`config.mk`:
```
export PLATFORM = ihp-sg13g2
export DESIGN_NAME = tdm_demux_1_4
export DESIGN_NICKNAME = d
export VERILOG_FILES = /design/src/rtl/tdm_pkg.sv /design/src/rtl/tdm_demux_1_4_low_demux.sv /design/src/rtl/tdm_demux_1_4.sv
export SDC_FILE = /design/constraint.sdc
export NUM_CORES = 1
export LEC_CHECK = 0
export BUFFER_PORTS_ARGS = -buffer_cell sg13g2_buf_2
export CORE_AREA = 22 22 85 88
export CTS_CLUSTER_DIAMETER = 100
export DETAILED_ROUTE_END_ITERATION = 6
export DIE_AREA = 0 0 107 110
export GPL_TIMING_DRIVEN = 0
export MAX_ROUTING_LAYER = Metal4
export SYNTH_ARGS = -nofsm -noshare
export SYNTH_HDL_FRONTEND = slang
export SYNTH_SLANG_ARGS = --single-unit
```
`constraint.sdc`:
```
create_clock -name CLOCK_50 -period 2.4 [get_ports CLOCK_50]
set_input_delay 0 -clock CLOCK_50 [delete_from_list [all_inputs] [get_ports CLOCK_50]]
set_output_delay 0 -clock CLOCK_50 [all_outputs]
set_load 0.05 [all_outputs]
```
`src/rtl/tdm_pkg.sv`:
```
// Shared types and sizing helpers for the TDM demultiplexer.
// Holds the framing state enum and lane-counter width function.
package tdm_pkg;

    typedef enum logic {
        HUNT   = 1'b0,
        LOCKED = 1'b1
    } state_t;

    localparam int DEF_LANES = 4;
    localparam int DEF_WIDTH = 1;

    // Lane counter must also reach LANES (parity slot).
    function automatic int lane_w(input int n);
        return $clog2(n + 1);
    endfunction

endpackage

```
`src/rtl/tdm_demux_1_4_low_demux.sv`:
```
// 1:2 enable steering cell; one node of the shadow write tree.
// Routes data and enable to the output picked by sel.
module low_demux
#(
    parameter int WIDTH = 1
) (
    input  logic [WIDTH-1:0] d,
    input  logic             sel,
    input  logic             en,
    output logic [WIDTH-1:0] y0,
    output logic [WIDTH-1:0] y1,
    output logic             e0,
    output logic             e1
);

    assign e0 = en & ~sel;
    assign e1 = en & sel;
    assign y0 = e0 ? d : '0;
    assign y1 = e1 ? d : '0;

endmodule

```
`src/rtl/tdm_demux_1_4.sv`:
```
// Frame-aligned 1:LANES TDM demultiplexer with atomic frame commit.
// Define TDM_DEMUX_PARITY_EN to add an even-parity slot per frame.
module tdm_demux_1_4
    import tdm_pkg::*;
#(
    parameter int WIDTH = DEF_WIDTH,
    parameter int LANES = DEF_LANES
) (
    input  logic                     CLOCK_50,
    input  logic                     RST,
    input  logic [WIDTH-1:0]         din,
    input  logic                     din_valid,
    input  logic                     sync,
    output logic [LANES*WIDTH-1:0]   dout,
    output logic                     dout_valid,
    output logic [lane_w(LANES)-1:0] lane,
    output logic                     locked,
    output logic                     err
);

    localparam int LW = lane_w(LANES);
    localparam int D  = $clog2(LANES);
    localparam int N  = 1 << D;
    localparam logic [LW-1:0] LAST = LW'(LANES - 1);

    state_t state, state_nxt;

    logic             wr_en;
    logic             commit;
    logic             fault;
    logic [LW-1:0]    lane_nxt;
    logic [D-1:0]     widx;
    logic [WIDTH-1:0] shadow [LANES];

    logic [LANES*WIDTH-1:0] shadow_flat;
    logic [LANES*WIDTH-1:0] commit_data;

    logic             t_en [2*N-1];
    logic [WIDTH-1:0] t_d  [2*N-1];

    always_ff @(posedge CLOCK_50) begin
        if (RST) state <= HUNT;
        else     state <= state_nxt;
    end

    always_comb begin
        state_nxt = state;
        unique case (state)
            HUNT:
                if (din_valid && sync)
                    state_nxt = LOCKED;
            LOCKED:
                if (din_valid && !sync && lane == '0)
                    state_nxt = HUNT;
        endcase
    end

    always_comb begin
        locked   = (state == LOCKED);
        wr_en    = 1'b0;
        commit   = 1'b0;
        fault    = 1'b0;
        lane_nxt = lane;
        if (din_valid) begin
            if (sync) begin
                wr_en    = 1'b1;
                lane_nxt = LW'(1);
                fault    = locked && (lane != '0);
            end else if (locked) begin
                if (lane == '0) begin
                    fault = 1'b1;
`ifdef TDM_DEMUX_PARITY_EN
                end else if (lane == LW'(LANES)) begin
                    lane_nxt = '0;
                    if ((^shadow_flat) == din[0])
                        commit = 1'b1;
                    else
                        fault = 1'b1;
                end else if (lane == LAST) begin
                    wr_en    = 1'b1;
                    lane_nxt = LW'(LANES);
`else
                end else if (lane == LAST) begin
                    wr_en    = 1'b1;
                    commit   = 1'b1;
                    lane_nxt = '0;
`endif
                end else begin
                    wr_en    = 1'b1;
                    lane_nxt = lane + 1'b1;
                end
            end
        end
    end

    // A sync beat always lands in slot 0, whatever lane says.
    assign widx    = sync ? '0 : lane[D-1:0];
    assign t_en[0] = wr_en;
    assign t_d[0]  = din;

    for (genvar l = 0; l < D; l++) begin : g_lvl
        for (genvar j = 0; j < (1 << l); j++) begin : g_node
            localparam int NI = (1 << l) - 1 + j;
            low_demux #(.WIDTH(WIDTH)) u_node (
                .d   (t_d[NI]),
                .sel (widx[D-1-l]),
                .en  (t_en[NI]),
                .y0  (t_d[2*NI+1]),
                .y1  (t_d[2*NI+2]),
                .e0  (t_en[2*NI+1]),
                .e1  (t_en[2*NI+2])
            );
        end
    end

    for (genvar k = 0; k < LANES; k++) begin : g_frame
        assign shadow_flat[k*WIDTH +: WIDTH] = shadow[k];
`ifndef TDM_DEMUX_PARITY_EN
        assign commit_data[k*WIDTH +: WIDTH] =
            t_en[N-1+k] ? t_d[N-1+k] : shadow[k];
`endif
    end

`ifdef TDM_DEMUX_PARITY_EN
    assign commit_data = shadow_flat;
`endif

    always_ff @(posedge CLOCK_50) begin
        if (RST) begin
            lane       <= '0;
            dout       <= '0;
            dout_valid <= 1'b0;
            err        <= 1'b0;
            for (int k = 0; k < LANES; k++)
                shadow[k] <= '0;
        end else begin
            lane       <= lane_nxt;
            dout_valid <= commit;
            err        <= fault;
            if (commit)
                dout <= commit_data;
            for (int k = 0; k < LANES; k++)
                if (t_en[N-1+k])
                    shadow[k] <= t_d[N-1+k];
        end
    end

endmodule
```
==> flow_summary_export.csv, run 1 <==
group,metric,value,unit
status,status,"complete, no violations",
cts,cts_sinks,13,
detailed_routing,drt_wl_total,1980,µm
detailed_routing,wl_per_cell,20.4,µm
hold_path,hold_depth,2,
logic_synthesis,synth.area.top_cells,"dfrbpq_1, a21oi_1, nand2_1",
place,port_buffers,14,
global_routing,grt_pass1_vias,502,
detailed_routing,avgViaCountPerCell,4.96,
timing,period_needed,0.960,ns
logic_synthesis,synth.distinct_cells,18,
timing,worst_slew_pin_slew,0.230,ns
hold_path,hold_class,"input port to flop",
detailed_routing,drc,0,
detailed_routing,vias,481,
global_routing,groute.usage.overall,3.50,%
cts,cts_tree,"built",
timing,finalClockSkew,0.00680,ns
setup_path,critPathArrivalTime,1.02,ns
cts,cts_buffers,3,
detailed_routing,dr.pass1.iters,4,
floorplan,core_area,4040,µm²
floorplan,die_height,110,µm
pwr,powerDensity,281,nW/µm²
setup_path,crit_type,"flop to flop",
detailed_routing,drt_iter0_markers,20,
timing,tns,0,ns
logic_synthesis,synth_seq_cells,13,
logic_synthesis,synth_most_common_cell,"dfrbpq_1",
global_routing,grt_overflow,0,
detailed_routing,antenna_left,0,
place,dp_hpwl,1580,µm
timing,setup_viol,0,
logic_synthesis,ys_seq_area_share,57.1,%
cts,clock_path_buffers,2,
floorplan,row_count,17,
logic_synthesis,syn_avg_cell_area,17.4,µm²
logic_synthesis,yosys.area.top_type,"dfrbpq_1",
logic_synthesis,synth_commonest_cells,"dfrbpq_1, a21oi_1, nand2_1",
logic_synthesis,synth.top_cell.area_share,57.1,%
setup_path,cp-end-kind,"flop",
floorplan,die_area,11800,µm²
cts,cts_max_level,1,
layout,drive_gt1_share,18.6,%
floorplan,start_util,27.6,%
pwr,irDropWorstVdd,1.06,mV
setup_path,start_kind,"flop",
timing,fin_crit_sh,40.0,%
timing,report.final.slew_viol_count,0,
timing,rsz0062_at_grt,"false",
place,place.gp.congestion,0.580,
floorplan,n_tap_cell,0,
logic_synthesis,ys_warn_count,1,
global_routing,grt_max_degree,9,
layout,fin_area,1390,µm²
floorplan,io_pins,15,
logic_synthesis,syn_area,1120,µm²
setup_path,reg2reg_depth,5,
cts,cts.reportedPaths.clkPinSlew,0.08,ns
cts,cts_root_buffer,"buf_2",
job,cap_violations,0,
layout,nets,103,
logic_synthesis,syn_inst,64,
pwr,cellLeakagePower,0.168,µW
floorplan,die_w,107,µm
layout,area_growth,24.9,%
cts,cts_resized,0,
timing,fmax,1040,MHz
setup_path,critPathMaxFanout,8,
global_routing,antenna_found_initial,0,
place,place_area,1340,µm²
timing,drv_fanout,0,
layout,fill_cells,275,
layout,n_antenna_cell,0,
timing,hold_viol,0,
layout,final_util,34.5,%
cts,clk_latency,0.17,ns
timing,timing.slew.headroom,90.8,%
setup_path,cp_data_required_time,2.46,ns
global_routing,grt_pass1_wl,3140,µm
logic_synthesis,synth_flop_cell,"dfrbpq_1",
power breakdown:
part	internal [µW]	switching [µW]	total, µW
clock network	26.4	43.2	69.7
logic	8.93	15.8	24.7
registers	294	2.81	297
sequential cells by signal (all words and copies together) (netlist names):
register / count
dout: 4
lane: 3
locked: 1
dout_valid: 1
err: 1
shadow: 3
stage by stage:
stage	hold slack (ns)	std cells	setup slack, ns	total power [µW]
2_1_floorplan	0.0527	76	1.40	317
3_3_place_gp	0.148	90	1.47	326
5_1_grt	0.0261	97	1.33	406
4_1_cts	0.0187	97	1.42	395
3_5_place_dp	0.149	92	1.45	327
6_report	0.0227	97	1.44	391
placed cells by master (no fill, tap or decap):
cell	Yosys	routed
buf_2	0	17
dfrbpq_1	13	13
tiehi	1	13
nand2_1	9	9
a21oi_1	9	9
nand2b_1	6	6
nor2b_1	6	6
buf_1	1	3
nor3_1	3	3
inv_1	2	3
nand3b_1	2	2
nor2_1	2	2
a22oi_1	2	2
o21ai_1	2	2
mux2_1	2	2
nand3_1	1	1
xnor2_1	1	1
or4_1	1	1
nor3_2	1	1
dlygate4sd3_1	0	1
worst max-delay path, cell delays in order, from the launching register on:
cell and delay, ns:
dfrbpq_1 0.26, nand3b_1 0.15, nor3_2 0.10, buf_1 0.17, nand2b_1 0.11, a21oi_1 0.06
layout make-up:
class | count | area, µm² | area share [%]
buffer | 1 | 7.26 | 0.521
clock buffer | 3 | 27.2 | 1.95
clock inverter | 1 | 5.44 | 0.391
inverter | 2 | 10.9 | 0.781
multi-input combinational | 47 | 454 | 32.6
sequential | 13 | 637 | 45.7
tie | 13 | 94.3 | 6.77
timing repair buffer | 17 | 158 | 11.3
path summary, 6_finish.rpt:
path / slack, ns / to / start
setup / recovery: 1.44 / dout[0] / locked
hold / removal: 0.02 / lane[2] / din_valid
hold reg to reg: 0.31 / dout[1] / shadow[1]
setup reg to reg: 1.44 / dout[0] / locked
repair_timing:
action / in CTS / in global routing
hold buffers: 1 / 0
setup buffers: 0 / 0
hold endpoints to repair: 3 / 0
kinds of logic after synthesis:
family	count (synthesis)	synth area share, %
and+or+nand+nor	31	25.2
AOI/OAI and AO/OA	13	10.9
DFF	13	57.1
buffers and inverters	3	1.63
muxes	2	3.25
xor gates and xnor gates	1	1.30
other	1	0.650
per-layer routing:
layer   vias up  part of all wire [%]  GRT usage [%]  routed length (µm)
Metal4        0                  0.45              0                   9
Metal3        4                    40           3.69                 802
Metal2      198                    59           6.74                1170
Metal5        -                     0              -                   0
Metal1      279                     -              -                   -
Note: power is estimated with default switching activity, not from simulation.
==> inputs of run 2 (changes only) <==
==> constraint.sdc (replaced) <==
create_clock -name CLOCK_50 -period 0.94 [get_ports CLOCK_50]
set_input_delay 0 -clock CLOCK_50 [delete_from_list [all_inputs] [get_ports CLOCK_50]]
set_output_delay 0 -clock CLOCK_50 [all_outputs]
set_load 0.05 [all_outputs]
==> flow_summary_export.csv, run 2 (same netlist as run 1, synthesis figures left out) <==
group,metric,value,unit
setup_path,crit_chain,"nand2_1 -> or4_1 -> mux2_1 -> nor2b_1",
floorplan,row_count,17,
hold_path,holdPathEnd,"dout[3]",
cts,cts_root_buffer,"buf_2",
cts,clock_path_buffers,2,
floorplan,die_height,110,µm
detailed_routing,dr.pass1.iters,4,
setup_path,critPathMaxFanout,7,
timing,finalClockSkew,0.00684,ns
layout,multi_input_area,454,µm²
layout,nets,108,
cts,cts_tree,"built",
floorplan,die_w,107,µm
layout,final_cell_mix,"buf_2, tiehi, dfrbpq_1, nand2_1, a21oi_1",
status,status,"complete, no violations",
timing,tns,0,ns
layout,largest_register_ffs,4,
cts,clk_latency,0.17,ns
cts,cts_max_level,1,
floorplan,core_area,4040,µm²
detailed_routing,wl_per_cell,20.0,µm
cts,cts_buffers,3,
timing,rsz0062_at_grt,"false",
place,port_buffers,14,
detailed_routing,antenna_left,0,
detailed_routing,drt_wl_total,2040,µm
timing,period_needed,0.846,ns
setup_path,cp_data_required_time,1.00,ns
pwr,pwr-share-comb,7.1,%
setup_path,cp-end-kind,"flop",
timing,setup_viol,0,
global_routing,antenna_found_initial,0,
timing,timing.slew.headroom,91.1,%
detailed_routing,vias,502,
pwr,swShare,15.8,%
hold_path,hold_class,"input port to flop",
timing,hold_viol,0,
layout,top_regs,"dout x4, lane x3, shadow x3",
job,cap_violations,0,
global_routing,groute.usage.overall,3.37,%
detailed_routing,drc,0,
layout,seq_area,642,µm²
timing,fin_crit_sh,90.0,%
setup_path,critPathMaxStageDelay,0.23,ns
cts,cts.reportedPaths.clkPinSlew,0.08,ns
hold_path,worstHoldStart,"din",
floorplan,io_pins,15,
timing,drv_fanout,0,
setup_path,reg2reg_depth,4,
pwr,p_sw,159,µW
layout,final_common_cell,"buf_2",
setup_path,critPathArrivalTime,0.90,ns
pwr,cellLeakagePower,0.167,µW
setup_path,r2r_end,"shadow[1]",
timing,worst_slew_pin_slew,0.223,ns
place,dp_hpwl,1590,µm
global_routing,grt_overflow,0,
pwr,p_seq_share,75.4,%
pwr,powerDensity,697,nW/µm²
setup_path,rrSetupSlack,0.09,ns
pwr,irDropWorstVdd,3.64,mV
hold_path,hold_depth,3,
layout,largest-register,"dout",
detailed_routing,avgViaCountPerCell,4.92,
floorplan,n_tap_cell,0,
pwr,p_int,846,µW
layout,n_antenna_cell,0,
cts,cts_sinks,13,
layout,final_util,35.7,%
place,place.gp.congestion,0.587,
global_routing,grt_pass1_vias,522,
setup_path,cpMaxStageDelayCell,"dfrbpq_2",
global_routing,grt_pass1_wl,3120,µm
pwr,clkPwrFrac,17.5,%
detailed_routing,drt_iter0_markers,23,
timing,report.final.slew_viol_count,0,
timing,fmax,1180,MHz
layout,drive_gt1_share,21.6,%
place,placedCellCount,92,
layout,fill_cells,271,
layout,area_growth,29.3,%
setup_path,start_kind,"flop",
floorplan,start_util,27.6,%
setup_path,reg2reg_from,"lane[0]",
layout,final_cells,102,
global_routing,grt_max_degree,9,
setup_path,crit_type,"flop to flop",
floorplan,die_area,11800,µm²
==> run 2: changes by cell type in the layout (fill, tap and decap cells not counted), sizes merged <==
cell and delta:
buf +5
==> run 2: area by class of cell <==
class,count,area share (%)
buffer,1,0.503
clock buffer,3,1.89
clock inverter,1,0.377
inverter,2,0.755
multi-input combinational,47,31.4
sequential,13,44.5
tie,13,6.54
timing repair buffer,22,14.0
==> run 2: repair_timing <==
item / CTS / global route
endpoints found under the setup margin: 0 / 5
hold buffers: 1 / 0
hold endpoints to repair: 3 / 0
resized for setup: 0 / 2
setup buffers: 0 / 5
==> run 2: power by group through the flow <==
stage / clock network (µW) / registers (µW) / logic [µW]
finish: 176 / 757 / 71.8
global route: 199 / 755 / 78.6
CTS: 187 / 758 / 63.5
detailed placement: 0 / 775 / 60.9
global placement: 0 / 775 / 58.6
floorplan: 0 / 784 / 26.7
==> run 2: worst max-delay path by stage <==
| stage | start | end | slack (ns) | cells after the start |
|---|---|---|---|---|
| floorplan | locked | shadow[2] | 0.05 | 4 |
| CTS | locked | dout[0] | 0.02 | 5 |
| detailed placement | locked | dout[2] | 0.04 | 5 |
| global route | lane[0] | shadow[1] | 0.02 | 4 |
| global placement | locked | dout[3] | 0.05 | 4 |
| finish | lane[0] | shadow[1] | 0.09 | 4 |
==> run 2: metrics by stage <==
| stage | hold WS [ns] | setup WS (ns) | power [µW] | area (µm²) |
|---|---|---|---|---|
| 6_report | 0.0277 | 0.0939 | 1000 | 1440 |
| 3_5_place_dp | 0.154 | 0.0362 | 836 | 1350 |
| 2_1_floorplan | 0.0527 | 0.0509 | 811 | 1210 |
| 3_3_place_gp | 0.149 | 0.0548 | 833 | 1340 |
| 5_1_grt | 0.0216 | 0.0196 | 1030 | 1440 |
| 4_1_cts | 0.0190 | 0.0191 | 1010 | 1400 |
==> run 2: worst max-delay path, delay by kind of cell (launching register included) <==
family / cells / cell delay (ns)
mux: 1 / 0.14
simple gates: 3 / 0.36
flops: 1 / 0.23
==> run 2: layer usage <==
metal | part of all wire, % | track usage [%] | wire, µm | up-vias
Metal1 | - | - | - | 290
Metal5 | 0 | - | 0 | -
Metal3 | 41 | 3.60 | 845 | 0
Metal4 | 0 | 0 | 0 | 0
Metal2 | 59 | 6.45 | 1190 | 212
